Note: the PDK is modified. The flow below ran on ASAP7 with modified .lib files, in which the cells' delays, pin capacitances and power were randomly rescaled. The results are therefore not those of the original ASAP7. The other PDK files (.lef, .gds, wire RC) are unchanged.

<file path="src/rtl/idli_fetch_m.sv">
// SQI instruction fetch: issues a sequential quad READ and streams instruction nibbles to the decoder.
// Build option: define IDLI_SQI_DUMMY_EN to insert two dummy turnaround cycles before read data.
//
// state  | meaning
// IDLE   | chip select high for one cycle, clock gated
// CMD0   | drive high nibble of READ opcode (0x0)
// CMD1   | drive low nibble of READ opcode (0x3)
// ADDR3  | drive pc[15:12]
// ADDR2  | drive pc[11:8]
// ADDR1  | drive pc[7:4]
// ADDR0  | drive pc[3:0]
// DUMMY0 | turnaround cycle 1 (IDLI_SQI_DUMMY_EN only)
// DUMMY1 | turnaround cycle 2 (IDLI_SQI_DUMMY_EN only)
// DATA   | sequential read, one instruction nibble per clocked cycle
module idli_fetch_m (
   input  logic        i_fetch_gck,
   input  logic        i_fetch_rst,
   input  logic        i_fetch_redirect,
   input  logic [15:0] i_fetch_redirect_pc,
   input  logic        i_fetch_stall,
   input  logic [3:0]  i_sqi_sio,
   output logic [3:0]  o_sqi_sio,
   output logic        o_sqi_sio_oe,
   output logic        o_sqi_cs_n,
   output logic        o_sqi_sck_en,
   output logic [3:0]  o_fetch_enc,
   output logic        o_fetch_enc_vld,
   output logic [15:0] o_fetch_pc
);

   typedef enum logic [3:0] {
      ST_IDLE,
      ST_CMD0,
      ST_CMD1,
      ST_ADDR3,
      ST_ADDR2,
      ST_ADDR1,
      ST_ADDR0,
`ifdef IDLI_SQI_DUMMY_EN
      ST_DUMMY0,
      ST_DUMMY1,
`endif
      ST_DATA
   } state_t;

   state_t      state_q;
   logic [1:0]  nib_q;
   logic [15:0] pc_q;

   logic        in_data;
   logic        boundary_stall;
   logic        unused_redirect_lsb;

   // Instructions are halfword aligned, so the redirect LSB carries no information.
   assign unused_redirect_lsb = i_fetch_redirect_pc[0];

   assign in_data        = (state_q == ST_DATA);
   assign boundary_stall = in_data & (nib_q == 2'd0) & i_fetch_stall;

   always_comb begin
      o_sqi_sio    = 4'h0;
      o_sqi_sio_oe = 1'b0;
      o_sqi_cs_n   = 1'b0;
      o_sqi_sck_en = 1'b1;
      case (state_q)
         ST_IDLE: begin
            o_sqi_cs_n   = 1'b1;
            o_sqi_sck_en = 1'b0;
         end
         ST_CMD0: begin
            o_sqi_sio_oe = 1'b1;
         end
         ST_CMD1: begin
            o_sqi_sio    = 4'h3;
            o_sqi_sio_oe = 1'b1;
         end
         ST_ADDR3: begin
            o_sqi_sio    = pc_q[15:12];
            o_sqi_sio_oe = 1'b1;
         end
         ST_ADDR2: begin
            o_sqi_sio    = pc_q[11:8];
            o_sqi_sio_oe = 1'b1;
         end
         ST_ADDR1: begin
            o_sqi_sio    = pc_q[7:4];
            o_sqi_sio_oe = 1'b1;
         end
         ST_ADDR0: begin
            o_sqi_sio    = pc_q[3:0];
            o_sqi_sio_oe = 1'b1;
         end
         // Gating the SQI clock freezes the memory's read pointer during a stall.
         ST_DATA: begin
            o_sqi_sck_en = ~boundary_stall;
         end
         default: begin
         end
      endcase
   end

   assign o_fetch_enc     = i_sqi_sio;
   assign o_fetch_enc_vld = in_data & o_sqi_sck_en & ~i_fetch_redirect;
   assign o_fetch_pc      = pc_q;

   always_ff @(posedge i_fetch_gck) begin
      if (i_fetch_rst) begin
         state_q <= ST_IDLE;
         nib_q   <= 2'd0;
         pc_q    <= 16'h0000;
      end else if (i_fetch_redirect) begin
         state_q <= ST_IDLE;
         nib_q   <= 2'd0;
         pc_q    <= {i_fetch_redirect_pc[15:1], 1'b0};
      end else begin
         case (state_q)
            ST_IDLE:  state_q <= ST_CMD0;
            ST_CMD0:  state_q <= ST_CMD1;
            ST_CMD1:  state_q <= ST_ADDR3;
            ST_ADDR3: state_q <= ST_ADDR2;
            ST_ADDR2: state_q <= ST_ADDR1;
            ST_ADDR1: state_q <= ST_ADDR0;
`ifdef IDLI_SQI_DUMMY_EN
            ST_ADDR0:  state_q <= ST_DUMMY0;
            ST_DUMMY0: state_q <= ST_DUMMY1;
            ST_DUMMY1: state_q <= ST_DATA;
`else
            ST_ADDR0:  state_q <= ST_DATA;
`endif
            // Memory wraps at 64K just like the PC, so the stream never restarts.
            ST_DATA: begin
               if (o_fetch_enc_vld) begin
                  nib_q <= nib_q + 2'd1;
                  if (nib_q == 2'd3) begin
                     pc_q <= pc_q + 16'd2;
                  end
               end
            end
            default: state_q <= ST_IDLE;
         endcase
      end
   end

endmodule
</file>
<file path="config.mk">
export PLATFORM = asap7
export DESIGN_NAME = idli_fetch_m
export DESIGN_NICKNAME = d
export VERILOG_FILES = /design/src/rtl/idli_fetch_m.sv
export SDC_FILE = /design/constraint.sdc
export NUM_CORES = 1
export LEC_CHECK = 0
export ABC_AREA = 0
export BUFFER_PORTS_ARGS = -buffer_cell BUFx3_ASAP7_75t_R
export CELL_PAD_IN_SITES_DETAIL_PLACEMENT = 0
export CELL_PAD_IN_SITES_GLOBAL_PLACEMENT = 1
export CORE_UTILIZATION = 40
export CORNER = WC
export CTS_BUF_LIST = BUFx8_ASAP7_75t_R
export CTS_CLUSTER_SIZE = 20
export DETAILED_ROUTE_END_ITERATION = 8
export PLACE_DENSITY = 0.88
export SKIP_CTS_REPAIR_TIMING = 1
export SYNTH_ARGS = -nofsm -noshare
export SYNTH_HDL_FRONTEND = slang
export SYNTH_SLANG_ARGS = --single-unit
export TNS_END_PERCENT = 5
export WC_NLDM_LIB_FILES = /design/modified/asap7sc7p5t_AO_RVT_SS_nldm_211120.lib /design/modified/asap7sc7p5t_INVBUF_RVT_SS_nldm_220122.lib /design/modified/asap7sc7p5t_OA_RVT_SS_nldm_211120.lib /design/modified/asap7sc7p5t_SIMPLE_RVT_SS_nldm_211120.lib /design/modified/asap7sc7p5t_SEQ_RVT_SS_nldm_220123.lib
</file>
<file path="constraint.sdc">
# times in ps, capacitances in fF
create_clock -name i_fetch_gck -period 890 [get_ports i_fetch_gck]
set_clock_uncertainty 15 [all_clocks]
set_input_delay 178 -clock i_fetch_gck [delete_from_list [all_inputs] [get_ports i_fetch_gck]]
set_output_delay 178 -clock i_fetch_gck [all_outputs]
set_load 0.5 [all_outputs]
</file>
<file path="asap7_excerpts/config.mk">
# Some lines of asap7/config.mk
# A value set with ?= is a default, which the design's own settings replace.
export DONT_USE_CELLS          = *x1p*_ASAP7* *xp*_ASAP7*
export DONT_USE_CELLS          += SDF* ICG*
export PLACE_DENSITY ?= 0.60
export MIN_ROUTING_LAYER       ?= M2
export MIN_CLK_ROUTING_LAYER   ?= M4
export MAX_ROUTING_LAYER       ?= M7
</file>
<file path="asap7_excerpts/tech.lef">
# Some lines of asap7/lef/asap7_tech_1x_201209.lef
LAYER M2
  TYPE ROUTING ;
  DIRECTION HORIZONTAL ;
  WIDTH 0.018 ;
  PITCH 0.045 0.036 ;
END M2
LAYER M3
  TYPE ROUTING ;
  DIRECTION VERTICAL ;
  PITCH 0.036 ;
  WIDTH 0.018 ;
END M3
LAYER M4
  TYPE ROUTING ;
  DIRECTION HORIZONTAL ;
  PITCH 0.048 ;
  WIDTH 0.024 ;
END M4
LAYER M5
  TYPE ROUTING ;
  DIRECTION VERTICAL ;
  PITCH 0.048 ;
  WIDTH 0.024 ;
END M5
LAYER M6
  TYPE ROUTING ;
  DIRECTION HORIZONTAL ;
  PITCH 0.064 ;
  WIDTH 0.032 ;
END M6
LAYER M7
  TYPE ROUTING ;
  DIRECTION VERTICAL ;
  PITCH 0.064 ;
  WIDTH 0.032 ;
  TYPE ROUTING ;
  DIRECTION VERTICAL ;
END M7
# Some lines of asap7/lef/asap7sc7p5t_28_R_1x_220121a.lef
SITE asap7sc7p5t
  CLASS CORE ;
  SIZE 0.054 BY 0.270 ;
END asap7sc7p5t
</file>
<file path="asap7_excerpts/setRC.tcl">
# Some lines of asap7/setRC.tcl
# Resistance in kohm and capacitance in fF, per um of wire. Final timing uses extracted values instead.
set_layer_rc -layer M2 -resistance 4.62311E-02 -capacitance 1.84542E-01
set_layer_rc -layer M3 -resistance 3.63251E-02 -capacitance 1.53955E-01
set_layer_rc -layer M4 -resistance 2.03083E-02 -capacitance 1.89434E-01
set_layer_rc -layer M5 -resistance 1.93005E-02 -capacitance 1.71593E-01
set_layer_rc -layer M6 -resistance 1.18619E-02 -capacitance 1.76146E-01
set_layer_rc -layer M7 -resistance 1.25311E-02 -capacitance 1.47030E-01
set_wire_rc -signal -resistance 3.23151E-02 -capacitance 1.73323E-01
set_wire_rc -clock -resistance 5.13971E-02 -capacitance 1.44549E-01
</file>
<file path="asap7_excerpts/modified/cells.lib">
/* modified .lib (not the original values) */
/* An excerpt, not the whole library; the values are the modified ones that the flow read. Cells:
   for some kinds of gate, the type with the most instances after synthesis of the first run. It
   also covers part of the worst setup path after layout of the first run. Delay tables are given
   for some arcs of that path, cut to the rows and columns near its slews and loads. Where several
   tables fit an arc's edges, the slowest sets its delay; tables that set no delay on this path are
   left out. Further tables are examples, with their first few index points only. All files have the
   units and conditions of the first. Everything else is left out. */
/* /design/modified/asap7sc7p5t_AO_RVT_SS_nldm_211120.lib (modified) */
library (asap7sc7p5t_AO_RVT_SS_nldm_211120) {
  delay_model : table_lookup;
  capacitive_load_unit (1,ff);
  leakage_power_unit : "1pW";
  time_unit : "1ps";
  voltage_unit : "1V";
  nom_voltage : 0.63;
  lu_table_template (delay_template_7x7_x1) {
    variable_1 : input_net_transition;
    variable_2 : total_output_net_capacitance;
  }
  cell (AO21x1_ASAP7_75t_R) {
    area : 0.08748;
    leakage_power () {
      value : 2010.42;
    }
    pin (Y) {
      direction : output;
      function : "(A1 * A2) + (B)";
      timing () {
        related_pin : "A1";
        timing_sense : positive_unate;
        timing_type : combinational;
        cell_rise (delay_template_7x7_x1) {
          index_1 ("5, 10, 20");
          index_2 ("0.72, 1.44");
          values ( \
            "19.6243, 23.8002", \
            "20.6286, 24.807", \
            "22.5709, 26.722" \
          );
        }
      }
    }
    pin (A1) {
      direction : input;
      capacitance : 0.725453;
      rise_capacitance : 0.725453;
      fall_capacitance : 0.714955;
    }
    pin (A2) {
      direction : input;
      capacitance : 0.744835;
      rise_capacitance : 0.7445;
      fall_capacitance : 0.744835;
    }
    pin (B) {
      direction : input;
      capacitance : 0.746089;
      rise_capacitance : 0.740731;
      fall_capacitance : 0.746089;
    }
  }
}
/* /design/modified/asap7sc7p5t_INVBUF_RVT_SS_nldm_220122.lib (modified) */
library (asap7sc7p5t_INVBUF_RVT_SS_nldm_211120) {
  lu_table_template (delay_template_7x7_x1) {
    variable_1 : input_net_transition;
    variable_2 : total_output_net_capacitance;
  }
  cell (BUFx2_ASAP7_75t_R) {
    area : 0.0729;
    leakage_power () {
      value : 2885.43;
    }
    pin (Y) {
      direction : output;
      function : "A";
    }
    pin (A) {
      direction : input;
      capacitance : 0.683775;
      rise_capacitance : 0.683775;
      fall_capacitance : 0.683606;
    }
  }
  cell (BUFx3_ASAP7_75t_R) {
    area : 0.08748;
    pin (Y) {
      direction : output;
      function : "A";
      timing () {
        related_pin : "A";
        timing_sense : positive_unate;
        timing_type : combinational;
        cell_fall (delay_template_7x7_x1) {
          index_1 ("40, 80, 160");
          index_2 ("1.44, 2.88");
          values ( \
            "26.6682, 29.0904", \
            "34.2964, 36.9508", \
            "44.3009, 47.1765" \
          );
        }
      }
    }
    pin (A) {
      direction : input;
      capacitance : 0.793404;
      rise_capacitance : 0.793336;
      fall_capacitance : 0.793404;
    }
  }
  cell (INVx1_ASAP7_75t_R) {
    area : 0.04374;
    leakage_power () {
      value : 912.234;
    }
    pin (Y) {
      direction : output;
      function : "!A";
      timing () {
        related_pin : "A";
        timing_sense : negative_unate;
        timing_type : combinational;
        cell_rise (delay_template_7x7_x1) {
          index_1 ("5, 10, 20");
          index_2 ("0.72, 1.44");
          values ( \
            "6.45842, 9.50515", \
            "7.60858, 10.6763", \
            "9.8865, 13.0187" \
          );
        }
      }
    }
    pin (A) {
      direction : input;
      capacitance : 0.844998;
      rise_capacitance : 0.844998;
      fall_capacitance : 0.844044;
    }
  }
}
/* /design/modified/asap7sc7p5t_OA_RVT_SS_nldm_211120.lib (modified) */
library (asap7sc7p5t_OA_RVT_SS_nldm_211120) {
  lu_table_template (delay_template_7x7_x1) {
    variable_1 : input_net_transition;
    variable_2 : total_output_net_capacitance;
  }
  power_lut_template (power_template_7x7_x1) {
    variable_1 : input_transition_time;
    variable_2 : total_output_net_capacitance;
  }
  cell (OA211x2_ASAP7_75t_R) {
    area : 0.11664;
    leakage_power () {
      value : 2267.17;
    }
    pin (Y) {
      direction : output;
      function : "(A1 * B * C) + (A2 * B * C)";
      internal_power () {
        related_pin : "C";
        when : "(!A1 * A2 * B)";
        rise_power (power_template_7x7_x1) {
          index_1 ("5, 10");
          index_2 ("1.44, 2.88");
          values ( \
            "0.266777, 0.273769", \
            "0.265523, 0.272535" \
          );
        }
      }
    }
    pin (A1) {
      direction : input;
      capacitance : 0.642576;
      rise_capacitance : 0.639077;
      fall_capacitance : 0.642576;
    }
    pin (A2) {
      direction : input;
      capacitance : 0.683592;
      rise_capacitance : 0.683592;
      fall_capacitance : 0.682953;
    }
    pin (B) {
      direction : input;
      capacitance : 0.518218;
      rise_capacitance : 0.518218;
      fall_capacitance : 0.511108;
    }
    pin (C) {
      direction : input;
      capacitance : 0.532722;
      rise_capacitance : 0.532722;
      fall_capacitance : 0.522942;
    }
  }
  cell (OAI22x1_ASAP7_75t_R) {
    area : 0.1458;
    pin (Y) {
      direction : output;
      function : "(!A1 * !A2) + (!B1 * !B2)";
      timing () {
        related_pin : "B1";
        timing_sense : negative_unate;
        timing_type : combinational;
        when : "(A1 * !A2 * !B2)";
        cell_fall (delay_template_7x7_x1) {
          index_1 ("40, 80, 160");
          index_2 ("0.72, 1.44");
          values ( \
            "21.2537, 24.9384", \
            "27.6286, 32.2279", \
            "36.2756, 42.5529" \
          );
        }
      }
    }
    pin (A1) {
      direction : input;
      capacitance : 1.40065;
      rise_capacitance : 1.38947;
      fall_capacitance : 1.40065;
    }
    pin (A2) {
      direction : input;
      capacitance : 1.5972;
      rise_capacitance : 1.5972;
      fall_capacitance : 1.59435;
    }
    pin (B1) {
      direction : input;
      capacitance : 1.27825;
      rise_capacitance : 1.27825;
      fall_capacitance : 1.27469;
    }
    pin (B2) {
      direction : input;
      capacitance : 1.47463;
      rise_capacitance : 1.47463;
      fall_capacitance : 1.45895;
    }
  }
}
/* /design/modified/asap7sc7p5t_SIMPLE_RVT_SS_nldm_211120.lib (modified) */
library (asap7sc7p5t_SIMPLE_RVT_SS_nldm_211120) {
  lu_table_template (delay_template_7x7_x1) {
    variable_1 : input_net_transition;
    variable_2 : total_output_net_capacitance;
  }
  power_lut_template (power_template_7x7_x1) {
    variable_1 : input_transition_time;
    variable_2 : total_output_net_capacitance;
  }
  cell (AND3x1_ASAP7_75t_R) {
    area : 0.08748;
    leakage_power () {
      value : 1553.03;
    }
    pin (Y) {
      direction : output;
      function : "(A * B * C)";
      timing () {
        related_pin : "A";
        timing_sense : positive_unate;
        timing_type : combinational;
        cell_rise (delay_template_7x7_x1) {
          index_1 ("5, 10");
          index_2 ("0.72, 1.44");
          values ( \
            "20.0651, 23.7152", \
            "20.8225, 24.4511" \
          );
        }
      }
    }
    pin (A) {
      direction : input;
      capacitance : 0.773622;
      rise_capacitance : 0.771335;
      fall_capacitance : 0.773622;
    }
    pin (B) {
      direction : input;
      capacitance : 0.720698;
      rise_capacitance : 0.720698;
      fall_capacitance : 0.707797;
    }
    pin (C) {
      direction : input;
      capacitance : 0.719584;
      rise_capacitance : 0.719584;
      fall_capacitance : 0.704191;
    }
  }
  cell (NAND2x1_ASAP7_75t_R) {
    area : 0.08748;
    leakage_power () {
      value : 979.104;
    }
    pin (Y) {
      direction : output;
      function : "(!A) + (!B)";
      timing () {
        related_pin : "B";
        timing_sense : negative_unate;
        timing_type : combinational;
        cell_rise (delay_template_7x7_x1) {
          index_1 ("20, 40, 80");
          index_2 ("2.88, 5.76");
          values ( \
            "36.6469, 58.1411", \
            "45.1059, 66.5025", \
            "60.5193, 83.7019" \
          );
        }
      }
    }
    pin (A) {
      direction : input;
      capacitance : 1.20237;
      rise_capacitance : 1.20237;
      fall_capacitance : 1.16015;
    }
    pin (B) {
      direction : input;
      capacitance : 1.20178;
      rise_capacitance : 1.20166;
      fall_capacitance : 1.20178;
    }
  }
  cell (NOR2x1_ASAP7_75t_R) {
    area : 0.08748;
    leakage_power () {
      value : 1907.07;
    }
    pin (Y) {
      direction : output;
      function : "(!A * !B)";
      timing () {
        related_pin : "A";
        timing_sense : negative_unate;
        timing_type : combinational;
        cell_fall (delay_template_7x7_x1) {
          index_1 ("80, 160, 320");
          index_2 ("1.44, 2.88, 5.76");
          values ( \
            "43.1576, 54.6079, 72.7295", \
            "59.9497, 76.0551, 100.647", \
            "84.0493, 105.939, 140.065" \
          );
        }
      }
    }
    pin (A) {
      direction : input;
      capacitance : 0.996617;
      rise_capacitance : 0.967878;
      fall_capacitance : 0.996617;
    }
    pin (B) {
      direction : input;
      capacitance : 1.01299;
      rise_capacitance : 1.01299;
      fall_capacitance : 1.01117;
    }
  }
  cell (OR3x1_ASAP7_75t_R) {
    area : 0.08748;
    leakage_power () {
      value : 2199.18;
    }
    pin (Y) {
      direction : output;
      function : "(A) + (B) + (C)";
      timing () {
        related_pin : "A";
        timing_sense : positive_unate;
        timing_type : combinational;
        cell_rise (delay_template_7x7_x1) {
          index_1 ("5, 10, 20");
          index_2 ("0.72, 1.44");
          values ( \
            "12.898, 16.1656", \
            "14.0673, 17.3509", \
            "16.3992, 19.6654" \
          );
        }
      }
      internal_power () {
        related_pin : "C";
        rise_power (power_template_7x7_x1) {
          index_1 ("5, 10, 20");
          index_2 ("0.72, 1.44, 2.88");
          values ( \
            "0.0881978, 0.0913612, 0.0938564", \
            "0.0864349, 0.0895993, 0.0922625", \
            "0.0821116, 0.0847752, 0.0875829" \
          );
        }
      }
    }
    pin (A) {
      direction : input;
      capacitance : 0.637048;
      rise_capacitance : 0.637048;
      fall_capacitance : 0.636189;
    }
    pin (B) {
      direction : input;
      capacitance : 0.592647;
      rise_capacitance : 0.584998;
      fall_capacitance : 0.592647;
    }
    pin (C) {
      direction : input;
      capacitance : 0.593252;
      rise_capacitance : 0.582888;
      fall_capacitance : 0.593252;
    }
  }
  cell (TIELOx1_ASAP7_75t_R) {
    area : 0.04374;
    leakage_power () {
      value : 2.6456;
    }
    pin (L) {
      direction : output;
      function : "0";
    }
  }
  cell (XNOR2x2_ASAP7_75t_R) {
    area : 0.16038;
    leakage_power () {
      value : 3017.56;
    }
    pin (Y) {
      direction : output;
      function : "(A * B) + (!A * !B)";
      timing () {
        related_pin : "A";
        timing_sense : positive_unate;
        timing_type : combinational;
        when : "B";
        cell_rise (delay_template_7x7_x1) {
          index_1 ("5, 10, 20");
          index_2 ("1.44, 2.88, 5.76");
          values ( \
            "25.1362, 29.7751, 37.7903", \
            "26.1794, 30.8199, 38.8359", \
            "28.2354, 32.8674, 40.8859" \
          );
        }
      }
    }
    pin (A) {
      direction : input;
      capacitance : 0.99241;
      rise_capacitance : 0.991515;
      fall_capacitance : 0.99241;
    }
    pin (B) {
      direction : input;
      capacitance : 0.94467;
      rise_capacitance : 0.94467;
      fall_capacitance : 0.851013;
    }
  }
}
/* /design/modified/asap7sc7p5t_SEQ_RVT_SS_nldm_220123.lib (modified) */
library (asap7sc7p5t_SEQ_RVT_SS_nldm_220123) {
  lu_table_template (delay_template_7x7) {
    variable_1 : input_net_transition;
    variable_2 : total_output_net_capacitance;
  }
  power_lut_template (passive_power_template_7x1) {
    variable_1 : input_transition_time;
  }
  cell (DFFHQNx1_ASAP7_75t_R) {
    area : 0.2916;
    leakage_power () {
      value : 5131.63;
    }
    pin (QN) {
      direction : output;
      function : "IQN";
      timing () {
        related_pin : "CLK";
        timing_sense : non_unate;
        timing_type : rising_edge;
        cell_rise (delay_template_7x7) {
          index_1 ("20, 40");
          index_2 ("5.76, 11.52, 23.04, 46.08");
          values ( \
            "97.1384, 129.053, 191.166, 314.835", \
            "102.845, 134.765, 196.889, 320.536" \
          );
        }
      }
    }
    pin (CLK) {
      direction : input;
      capacitance : 0.665491;
      rise_capacitance : 0.665385;
      fall_capacitance : 0.665491;
      internal_power () {
        when : "(!D * !QN)";
        fall_power (passive_power_template_7x1) {
          index_1 ("5, 10");
          values ( \
            "0.518997, 0.516579" \
          );
        }
      }
    }
    pin (D) {
      direction : input;
      capacitance : 0.781842;
      rise_capacitance : 0.781842;
      fall_capacitance : 0.772799;
    }
    ff (IQN,IQNN) {
      clocked_on : "CLK";
      next_state : "!D";
    }
  }
}
</file>
(results with the modified .lib)
Word-level counts from Yosys, hierarchy flattened --
Cells that the tools add are included. W data, S select, Z words.
Word-level totals: flip-flop bits (word level) 22, input bits 24, output and inout port bits 28
Cells by class: $add $sub $neg 2, eq/ne operators 8, muxes and demuxes 9, bitwise gates (word level) 6, reductions and logical operators 10
Operators with widths (number):
- $mux W16 | 4
- $pmux W4 S8 | 1
- $pmux W4 S5 | 1
- $add A16 B2 Y16 const B | 1
- $eq A4 B3 Y1 const B | 4
- $eq A4 B2 Y1 const B | 2
- $reduce_and A3 Y1 | 2
- $reduce_bool A2 Y1 | 3
- $reduce_or A6 Y1 | 1
- $and A1 B1 Y1 | 4
- $eq A4 B1 Y1 const B | 1
- $logic_not A4 Y1 | 1
- $add A2 B1 Y2 const B | 1
- $eq A2 B2 Y1 const B | 1
- $logic_not A2 Y1 | 1
- $mux W1 | 2
- $not A1 Y1 | 2
- $pmux W1 S2 | 1
- $reduce_and A2 Y1 | 1
- $reduce_or A2 Y1 | 1

Logic depth before layout (Yosys ltp) --
Gate-level depths: netlist of the first run.
depth in word-level cells 10, depth in mapped cells 7

Least setup slack after synthesis of the first run --
Ideal clock, no wire load.
kind input port to output port, start input i_fetch_redirect, end output o_fetch_enc_vld, arrival 284.6 ps, slack 412.4 ps, stages 4, path buffers 2, cells stage by stage BUFx2 BUFx2 OR3x1 INVx1
On the way: longest elaborated chain between the ends 2
RTL lines:
- start, declared | line 18 | input logic i_fetch_redirect,
- $not A1 Y1 | line 103 | assign o_fetch_enc_vld = in_data & o_sqi_sck_en & ~i_fetch_redirect;
- $and A1 B1 Y1 | line 103
- end, declared | line 27 | output logic o_fetch_enc_vld,
Every way passes these cells.

Final worst setup path of the first run --
start register state_q[0], end output o_sqi_sio[2]
On the way: longest elaborated chain between the ends 2, elaborated cells on any way between the ends 6
RTL lines:
- start, declared | line 46 | state_t state_q;
- start signal, assigned | line 108 | state_q <= ST_IDLE;
- start signal, assigned | line 112 | state_q <= ST_IDLE;
- start signal, assigned | line 117 | ST_IDLE: state_q <= ST_CMD0;
- $eq A4 B3 Y1 or $eq A4 B2 Y1 (tied branches) | line 65 | case (state_q)
- $pmux W4 S5 * | line 65
- end, declared | line 22 | output logic [3:0] o_sqi_sio,
Mark *: on every way between the ends. The rest lies on a longest branch, timed or not.

Cells and area after synthesis of the first run, for the excerpt's cell types --
Cells by type:
- INVx1 | number 28, area of all instances 1.225 sq um
- OR3x1 | number 21, area of all instances 1.837 sq um
- DFFHQNx1 | number 20, area of all instances 5.832 sq um
- OA211x2 | number 13, area of all instances 1.516 sq um
- BUFx2 | number 12, area of all instances 0.875 sq um
- AO21x1 | number 10, area of all instances 0.875 sq um
- AND3x1 | number 9, area of all instances 0.787 sq um
- NOR2x1 | number 8, area of all instances 0.700 sq um
- NAND2x1 | number 6, area of all instances 0.525 sq um
- XNOR2x2 | number 2, area of all instances 0.321 sq um
- OAI22x1 | number 2, area of all instances 0.292 sq um
- BUFx3 | number 1, area of all instances 0.087 sq um
- TIELOx1 | number 1, area of all instances 0.044 sq um
- types not in the excerpt (17) | number 55, area of all instances 6.474 sq um
- total | number 188, area of all instances 21.389 sq um

Cell delays on the worst setup path of the routed design of the first run --
Loads are pin plus wire capacitance. Wire resistance can move a delay away from a plain table lookup.
Start of the path: kind flip-flop to output port, clock arrival at the launching flip-flop 47.6 ps
Arcs:
- DFFHQNx1 | timing arc CLK -> QN, edges rise -> rise, input wire delay 0.0 ps, slew at the input 20.2 ps, fanout 14, load capacitance 11.72 fF, cell delay 129.0 ps, arrival at the output 176.6 ps
- NOR2x1 | timing arc A -> Y, edges rise -> fall, input wire delay 0.9 ps, slew at the input 156.6 ps, fanout 3, load capacitance 3.00 fF, cell delay 76.1 ps, arrival at the output 253.6 ps
- NAND2x1 | timing arc B -> Y, edges fall -> rise, input wire delay 0.2 ps, slew at the input 77.7 ps, fanout 3, load capacitance 3.85 fF, cell delay 67.2 ps, arrival at the output 321.0 ps
- OAI22x1 | timing arc B1 -> Y, edges rise -> fall, input wire delay 0.3 ps, slew at the input 97.1 ps, fanout 1, load capacitance 0.92 fF, cell delay 30.8 ps, arrival at the output 352.1 ps
- BUFx3 | timing arc A -> Y, edges fall -> fall, input wire delay 0.1 ps, slew at the input 43.0 ps, fanout 1, load capacitance 0.64 fF, cell delay 25.9 ps, arrival at the output 378.1 ps
At the end point: arrival 378.1 ps, data required time 697.0 ps, slack 318.9 ps

(results with the modified .lib)
==> impl_metrics.json, run 1 <==
{
  "outcome": "finished clean",
  "number_of_buffers_added_by_the_clock_tree_synthesis_step": 3,
  "design_power_total_uw": 67.5,
  "power.share.combinational_pct": 22.4,
  "tritoncts": "done",
  "drt_first_pass_iters": 2,
  "via_count_of_the_first_global_routing_pass": 1614,
  "dp.cells": 265,
  "rsz0062_at_grt": "false",
  "grtUsageTotal_pct": 6.47,
  "crit_path_top_delay_cell": "DFFHQNx1",
  "grt_pass1_wl_um": 725,
  "io-pin-count": 52,
  "final_net_count": 242,
  "syn-num-nets": 212,
  "portion_of_the_post_synthesis_area_used_by_sequential_elements_pct": 27.3,
  "cellPowerDensity_nw_per_um2": 2650,
  "min-delay-path-class": "reg2reg",
  "synthCells": 188,
  "post_route_cells_drive_above_1_share_pct": 39.4,
  "timing.final.hold_violations": 0,
  "critPathRequiredTime_ps": 697,
  "grt.overflow.total": 0,
  "synth_seq_cells": 20,
  "num-fill-cells": 308,
  "p_seq_share_pct": 41.6,
  "layout_common_cells": "BUFx3, INVx1, OR3x1, DFFHQNx1, OA211x2",
  "synthesis.yosys.warnings": 1,
  "diodes": 0,
  "timing.critical_path.from_type": "register",
  "grt_max_degree": 23,
  "intPower_uw": 51.1,
  "finalWirelength_um": 460,
  "cp_cell_sequence": "NOR2x1 -> NAND2x1 -> OAI22x1 -> BUFx3",
  "routed-via-count": 1779,
  "fmax_ghz": 1.75,
  "worst_skew_pair.late_latency_ps": 48,
  "area_of_the_core_region_um2": 50.8,
  "cts_max_path_buffers": 2,
  "power.ir.vdd_worst_v": 0.000823,
  "power_frac_clock_pct": 36.0,
  "hold_ws_ps": 79.5,
  "final_period_minus_worst_setup_slack_ps": 571,
  "hpwlAfterDp_um": 357,
  "avgSynthCellArea_um2": 0.114,
  "finalSetupViolations": 0,
  "power_switching_uw": 16.0,
  "timing.critical_path.slowest_cell_delay_ps": 129,
  "drtIter0Drc": 45,
  "post_synth_num_cell_types": 30,
  "buffer_ports.inserted": 41,
  "floorplan.die_area_um2": 86.7,
  "fp-row-count": 26,
  "last_weighted_congestion_value_of_the_routability_driven_placer": 0.499,
  "worst_slew_pin_slew_ps": 197,
  "standby_leakage_power_uw": 0.454,
  "cts.root.buffer_cell": "BUFx8",
  "synth.top_cell.area_share_pct": 27.3,
  "die_y_um": 9.31,
  "critPathMaxFanout": 14,
  "worstPathArrival_ps": 378,
  "htreeDepth": 1,
  "reg2reg_setup_slack_ps": 481,
  "route.detailed.wl_per_inst_um": 1.72,
  "period_share_pct": 64.2,
  "final-max-slew-violation-count": 0,
  "detail_route.drc_violations": 0,
  "timing.max_cap.violations": 0,
  "crit_type": "reg2out",
  "clk_pin_slew_ps": 20,
  "synth_area_leader_cell": "DFFHQNx1",
  "maxSlewHeadroom_pct": 38.5,
  "die_width_um": 9.31,
  "post-route-util_pct": 50.2,
  "final-instance-count-excl-fill": 268,
  "worstSetupEndpointType": "output pin",
  "syn_to_final_growth_pct": 19.2,
  "initial_core_util_pct": 42.1,
  "post_drt_via_cell_ratio": 6.64,
  "final_common_cell": "BUFx3",
  "synth_area_um2": 21.4,
  "finalSetupTns_ps": 0,
  "ys_top_cells_by_area": "DFFHQNx1, OR3x1, OA211x2",
  "cts_sinks": 20,
  "p_sw_share_pct": 23.6,
  "detail-route-antenna-nets": 0
}
final cells by class:
class / instances / area (um2) / share of cell area (%)
timing repair buffer: 41 / 3.59 / 14.1
tap: 52 / 1.52 / 5.95
clock buffer: 3 / 0.525 / 2.06
inverter: 28 / 1.22 / 4.80
sequential: 20 / 5.83 / 22.9
tie: 1 / 0.0437 / 0.172
multi-input combinational: 123 / 12.8 / 50.1
layer usage:
layer / track usage (%) / up-vias / wire (um)
M1: - / 712 / -
M4: 1.59 / 32 / 44
M3: 11.6 / 103 / 194
M5: 2.84 / 0 / 23
M6: 0 / 0 / 0
M2: 15.7 / 932 / 198
M7: 0 / - / 0
flip-flops by register name, summed over array words and instances, names as in the netlist:
register,flops
o_fetch_pc,15
state_q,3
nib_q,2
critical path, delay by kind of cell, from the launching register on:
kind,cells,cell delay (ps)
AND/OR/NAND/NOR,2,143
buffers and inverters,1,26
AO/OA/AOI/OAI,1,31
flip-flops,1,129
power by group through the flow:
stage / sequential [uW] / combinational [uW] / clock, uW
6_report: 28.0 / 15.1 / 24.3
5_1_grt: 28.2 / 15.7 / 25.1
4_1_cts: 28.1 / 15.2 / 24.3
3_5_place_dp: 28.8 / 15.2 / 0
3_3_place_gp: 28.8 / 15.2 / 0
2_1_floorplan: 28.2 / 10.2 / 0
synth_stat cells:
library cell and count:
AO32x1 3, AND5x1 2, AND2x2 8, AOI21x1 3, INVx1 28, AO21x1 10, AO31x2 1, TIELOx1 1
AND4x1 2, DFFHQNx1 20, OA211x2 13, NAND2x1 6, OR3x1 21, OR2x2 6, AND3x1 9, OA21x2 9
OA31x2 1, XNOR2x2 2, BUFx2 12, OR4x1 6, NOR3x1 2, BUFx12f 1, OR5x1 4, NOR2x1 8
AO221x1 1, BUFx6f 2, BUFx3 1, OAI21x1 3, NOR3x2 1, OAI22x1 2
cells by family (layout without fill, tap and decap cells):
family / count (synthesis) / in the layout / synth area share (%)
flip-flops: 20 / 20 / 27.3
XOR/XNOR: 2 / 2 / 1.50
AO/OA/AOI/OAI: 46 / 46 / 24.5
AND/OR/NAND/NOR: 75 / 75 / 33.7
other: 1 / 1 / 0.204
buffers and inverters: 44 / 72 / 12.8
final timing paths:
check	depth (start not counted)	to	startpoint
hold reg to reg	2	nib_q[1]	nib_q[1]
setup reg to reg	4	o_fetch_pc[3]	state_q[0]
hold / removal	2	nib_q[1]	nib_q[1]
setup / recovery	4	o_sqi_sio[2]	state_q[0]
through the flow:
stage / setup slack (ps) / cell area (um2)
2_1_floorplan: 412 / 21.4
3_3_place_gp: 375 / 25.0
3_5_place_dp: 371 / 25.0
4_1_cts: 318 / 25.5
5_1_grt: 305 / 25.5
6_report: 319 / 25.5
Power figures use the tool's default switching activity.
==> inputs of run 2 (changes only) <==
==> constraint.sdc (replaced) <==
# times in ps, capacitances in fF
create_clock -name i_fetch_gck -period 590 [get_ports i_fetch_gck]
set_clock_uncertainty 15 [all_clocks]
set_input_delay 118 -clock i_fetch_gck [delete_from_list [all_inputs] [get_ports i_fetch_gck]]
set_output_delay 118 -clock i_fetch_gck [all_outputs]
set_load 0.5 [all_outputs]
(results with the modified .lib)
==> impl_metrics.json, run 2 (synthesis results as in run 1) <==
{
  "uppermost_layer_routed": "M5",
  "final_common_cell": "BUFx3",
  "initial_core_util_pct": 42.1,
  "worstSetupEndpointType": "output pin",
  "rsz0062_at_grt": "false",
  "area_of_the_core_region_um2": 50.8,
  "grtUsageTotal_pct": 6.56,
  "finalSetupTns_ps": 0,
  "timing.final.hold_violations": 0,
  "intPower_uw": 77.1,
  "regToRegStartpoint": "state_q[0]",
  "reg2reg_setup_slack_ps": 180,
  "route.detailed.wl_per_inst_um": 1.73,
  "placement.cell_area_um2": 25.0,
  "via_count_of_the_first_global_routing_pass": 1624,
  "cellPowerDensity_nw_per_um2": 3990,
  "dr_wl_m3_um": 196,
  "p_seq_share_pct": 41.6,
  "largest_register_ffs": 15,
  "final_period_minus_worst_setup_slack_ps": 511,
  "critPathRequiredTime_ps": 457,
  "final-instance-count-excl-fill": 268,
  "timing.rr.end": "o_fetch_pc[3]",
  "postLayoutCellArea_um2": 25.5,
  "critical_path.endpoint": "o_sqi_sio[2]",
  "last_weighted_congestion_value_of_the_routability_driven_placer": 0.504,
  "finalSetupViolations": 0,
  "timing.critical_path.from_type": "register",
  "wl_m2_um": 192,
  "min-delay-path-class": "in2reg",
  "design_power_total_uw": 102,
  "fp-row-count": 26,
  "standby_leakage_power_uw": 0.454,
  "finalWirelength_um": 463,
  "fmax_ghz": 1.96,
  "tritoncts": "done",
  "startpoint": "state_q[0]",
  "buffer_ports.inserted": 41,
  "floorplan.die_area_um2": 86.7,
  "final_net_count": 242,
  "worst_skew_pair.late_latency_ps": 47,
  "cts_sinks": 20,
  "power_switching_uw": 24.1,
  "cts_max_path_buffers": 2,
  "layout_common_cells": "BUFx3, INVx1, OR3x1, DFFHQNx1, OA211x2",
  "cts.root.buffer_cell": "BUFx8",
  "maxSlewHeadroom_pct": 37.3,
  "die_width_um": 9.31,
  "critPathMaxFanout": 14,
  "dp.cells": 265,
  "number_of_buffers_added_by_the_clock_tree_synthesis_step": 3,
  "detail-route-antenna-nets": 0,
  "hpwlAfterDp_um": 355,
  "drtIter0Drc": 35,
  "diodes": 0,
  "outcome": "finished clean",
  "clk_pin_slew_ps": 19,
  "grt_pass1_wl_um": 741,
  "worst_slew_pin_slew_ps": 201,
  "die_y_um": 9.31,
  "p_sw_share_pct": 23.7,
  "period_share_pct": 86.6,
  "syn_to_final_growth_pct": 19.2,
  "power_frac_clock_pct": 36.0,
  "routed-via-count": 1806,
  "drt_first_pass_iters": 3,
  "htreeDepth": 1,
  "grt_max_degree": 23,
  "grt.overflow.total": 0,
  "post_drt_via_cell_ratio": 6.74,
  "power.share.combinational_pct": 22.4,
  "timing.max_cap.violations": 0,
  "final-max-slew-violation-count": 0,
  "power.ir.vdd_worst_v": 0.00137,
  "crit_type": "reg2out",
  "post_route_cells_drive_above_1_share_pct": 39.4,
  "worstPathArrival_ps": 378,
  "m4RoutedLength_um": 49,
  "reg2reg_depth": 4,
  "num-fill-cells": 281,
  "io-pin-count": 52,
  "detail_route.drc_violations": 0
}
-- run 2: cell counts in the layout (fill, tap and decap cells not counted) --
Identical to the previous run, type by type.
-- run 2: worst max-delay path: stages, from the launching register on --
cell	delay, ps
DFFHQNx1	129
NOR2x1	77
NAND2x1	67
OAI22x1	31
BUFx3	26
-- run 2: per-layer routing --
| layer | up-vias | GRT usage (%) |
|---|---|---|
| M1 | 711 | - |
| M7 | - | 0 |
| M5 | 0 | 2.59 |
| M3 | 128 | 11.7 |
| M6 | 0 | 0 |
| M2 | 935 | 16.2 |
| M4 | 32 | 1.59 |
-- run 2: power groups by stage --
stage	logic, uW	registers (uW)	clock network, uW
after floorplan	15.2	42.5	0
after global placement	22.7	43.3	0
after detailed placement	22.8	43.4	0
after CTS	22.8	42.4	36.7
after global routing	23.5	42.5	37.5
final	22.7	42.3	36.6
-- run 2: cell type report --
| class | count | area (um2) | share of cell area, % |
|---|---|---|---|
| clock buffer | 3 | 0.525 | 2.06 |
| inverter | 28 | 1.22 | 4.80 |
| multi-input combinational | 123 | 12.8 | 50.1 |
| sequential | 20 | 5.83 | 22.9 |
| tap | 52 | 1.52 | 5.95 |
| tie | 1 | 0.0437 | 0.172 |
| timing repair buffer | 41 | 3.59 | 14.1 |
-- run 2: worst min-delay path by stage --
| stage | startpoint | to | slack [ps] | cells after the start |
|---|---|---|---|---|
| 6_report | i_fetch_redirect_pc[6] | o_fetch_pc[6] | 78 | 2 |
| 5_1_grt | i_fetch_redirect_pc[13] | o_fetch_pc[13] | 78 | 2 |
| 4_1_cts | i_fetch_redirect_pc[6] | o_fetch_pc[6] | 78 | 2 |
| 3_5_place_dp | nib_q[1] | nib_q[1] | 78 | 2 |
| 3_3_place_gp | nib_q[1] | nib_q[1] | 79 | 2 |
| 2_1_floorplan | nib_q[1] | nib_q[1] | 75 | 2 |
-- run 2: stage by stage --
stage | hold WS (ps) | util [%] | setup WS (ps)
after global placement | 79.1 | 49.2 | 136
final | 78.1 | 50.2 | 79.2
after CTS | 78.2 | 50.2 | 77.1
after detailed placement | 78.3 | 49.2 | 130
after global routing | 77.8 | 50.2 | 63.3
after floorplan | 74.6 | - | 230
==> inputs of run 3 (changes only) <==
--- a/config.mk
+++ b/config.mk
@@ -9,12 +9,13 @@
 export BUFFER_PORTS_ARGS = -buffer_cell BUFx3_ASAP7_75t_R
 export CELL_PAD_IN_SITES_DETAIL_PLACEMENT = 0
 export CELL_PAD_IN_SITES_GLOBAL_PLACEMENT = 1
-export CORE_UTILIZATION = 40
+export CORE_UTILIZATION = 36
 export CORNER = WC
 export CTS_BUF_LIST = BUFx8_ASAP7_75t_R
 export CTS_CLUSTER_SIZE = 20
 export DETAILED_ROUTE_END_ITERATION = 8
-export PLACE_DENSITY = 0.88
+export GPL_TIMING_DRIVEN = 0
+export PLACE_DENSITY = 0.84
 export SKIP_CTS_REPAIR_TIMING = 1
 export SYNTH_ARGS = -nofsm -noshare
 export SYNTH_HDL_FRONTEND = slang
==> constraint.sdc (replaced) <==
# times in ps, capacitances in fF
create_clock -name i_fetch_gck -period 430 [get_ports i_fetch_gck]
set_clock_uncertainty 15 [all_clocks]
set_input_delay 86 -clock i_fetch_gck [delete_from_list [all_inputs] [get_ports i_fetch_gck]]
set_output_delay 86 -clock i_fetch_gck [all_outputs]
set_load 0.5 [all_outputs]
(results with the modified .lib)
==> impl_metrics.json, run 3 (synthesis results as in run 1) <==
{
  "holdPathEnd": "o_fetch_pc[13]",
  "last_weighted_congestion_value_of_the_routability_driven_placer": 0.510,
  "critPathRequiredTime_ps": 329,
  "grt.overflow.total": 0,
  "hpwlAfterDp_um": 405,
  "syn_to_final_growth_pct": 28.5,
  "drtIter0Drc": 70,
  "tritoncts": "done",
  "final_period_minus_worst_setup_slack_ps": 416,
  "cp_top_family": "simple AND/OR/NAND/NOR gates",
  "final_net_count": 262,
  "cp_cell_sequence": "NOR2x1 -> NAND2x1 -> OAI22x1 -> BUFx3",
  "cts.root.buffer_cell": "BUFx8",
  "worstPathArrival_ps": 315,
  "power.ir.vdd_worst_v": 0.00174,
  "cellPowerDensity_nw_per_um2": 5190,
  "crit_path_top_delay_cell": "DFFHQNx1",
  "seqCellArea_um2": 5.83,
  "timing.critical_path.from_type": "register",
  "die_width_um": 9.71,
  "io-pin-count": 52,
  "clk_pin_slew_ps": 19,
  "route.detailed.wl_per_inst_um": 1.79,
  "finalWirelength_um": 524,
  "grt_pass1_wl_um": 825,
  "routed-via-count": 1858,
  "post_drt_via_cell_ratio": 6.36,
  "timing.final.hold_violations": 0,
  "outcome": "finished clean",
  "cts_sinks": 20,
  "postLayoutCellArea_um2": 27.5,
  "rsz0062_at_grt": "false",
  "initial_core_util_pct": 36.9,
  "worst_slew_pin_slew_ps": 123,
  "diodes": 0,
  "timing.critical_path.slowest_cell_delay_ps": 102,
  "area_of_the_core_region_um2": 58.0,
  "num-fill-cells": 342,
  "standby_leakage_power_uw": 0.516,
  "worst-path-buf-inv": 1,
  "final-max-slew-violation-count": 0,
  "die_y_um": 9.71,
  "via_count_of_the_first_global_routing_pass": 1756,
  "critPathMaxFanout": 8,
  "reg2reg_setup_slack_ps": 97,
  "finalSetupViolations": 0,
  "startpoint": "state_q[1]",
  "drt_first_pass_iters": 4,
  "fmax_ghz": 2.40,
  "timing.rr.end": "o_fetch_pc[7]",
  "layout_common_cells": "BUFx3, INVx1, OR3x1, DFFHQNx1, OA211x2",
  "fp-row-count": 28,
  "detail_route.drc_violations": 0,
  "grt_max_degree": 11,
  "cts_max_path_buffers": 2,
  "post_route_cells_drive_above_1_share_pct": 44.5,
  "htreeDepth": 1,
  "buffer_ports.inserted": 44,
  "reg2reg_depth": 6,
  "worst_hold_path.num_cells": 2,
  "number_of_buffers_added_by_the_clock_tree_synthesis_step": 3,
  "worst_min_path_start": "i_fetch_redirect_pc[13]",
  "maxSlewHeadroom_pct": 61.6,
  "period_share_pct": 96.8,
  "crit_type": "reg2out",
  "largest_register_ffs": 15,
  "grtUsageTotal_pct": 6.77,
  "regToRegStartpoint": "state_q[1]",
  "floorplan.die_area_um2": 94.2,
  "worst_skew_pair.late_latency_ps": 47,
  "detail-route-antenna-nets": 0,
  "multiInputGateArea_um2": 12.8,
  "finalSetupTns_ps": 0,
  "post-route-util_pct": 47.4,
  "placement.cell_area_um2": 26.9,
  "timing.max_cap.violations": 0,
  "final_common_cell": "BUFx3",
  "worstSetupEndpointType": "output pin",
  "min-delay-path-class": "in2reg"
}
run 3: worst max path at each step:
| stage | end | slack [ps] | cells past startpoint |
|---|---|---|---|
| 2_1_floorplan | o_sqi_sio[3] | 102 | 5 |
| 5_1_grt | o_sqi_sio[3] | 3 | 4 |
| 3_3_place_gp | o_sqi_sio[3] | 64 | 6 |
| 3_5_place_dp | o_sqi_sio[3] | 62 | 6 |
| 4_1_cts | o_sqi_sio[3] | 9 | 6 |
| 6_report | o_sqi_sio[3] | 14 | 4 |
run 3: cell type report:
type | count | area share (%)
Timing Repair Buffer | 45 | 14.3
Tie cell | 1 | 0.159
Buffer | 16 | 5.52
Multi-Input combinational cell | 123 | 46.5
Tap cell | 56 | 5.94
Clock buffer | 3 | 1.91
Inverter | 28 | 4.46
Sequential cell | 20 | 21.2
run 3: through the flow:
step / hold WS (ps) / worst slack, ps / power, uW / std cells
6_report: 45.9 / 14.0 / 143 / 292
3_5_place_dp: 79.0 / 61.7 / 93.8 / 288
2_1_floorplan: 74.6 / 102 / 79.1 / 188
5_1_grt: 45.6 / 2.62 / 146 / 292
3_3_place_gp: 79.1 / 63.6 / 93.7 / 288
4_1_cts: 45.7 / 8.76 / 143 / 291
run 3: power breakdown:
| group | internal (uW) | leakage [uW] | switching (uW) |
|---|---|---|---|
| clock network | 32.1 | 0.0151 | 18.1 |
| logic | 23.4 | 0.411 | 11.1 |
| registers | 52.9 | 0.0893 | 4.61 |
run 3: metal layers:
metal / part of all wire, % / wire length [um] / up-vias / track usage, %
M3: 46 / 240 / 105 / 12.7
M4: 6.9 / 36 / 34 / 1.43
M7: 0 / 0 / - / 0
M6: 0 / 0 / 0 / 0
M5: 5.7 / 30 / 0 / 3.52
M2: 41 / 216 / 968 / 15.5
M1: - / - / 751 / -
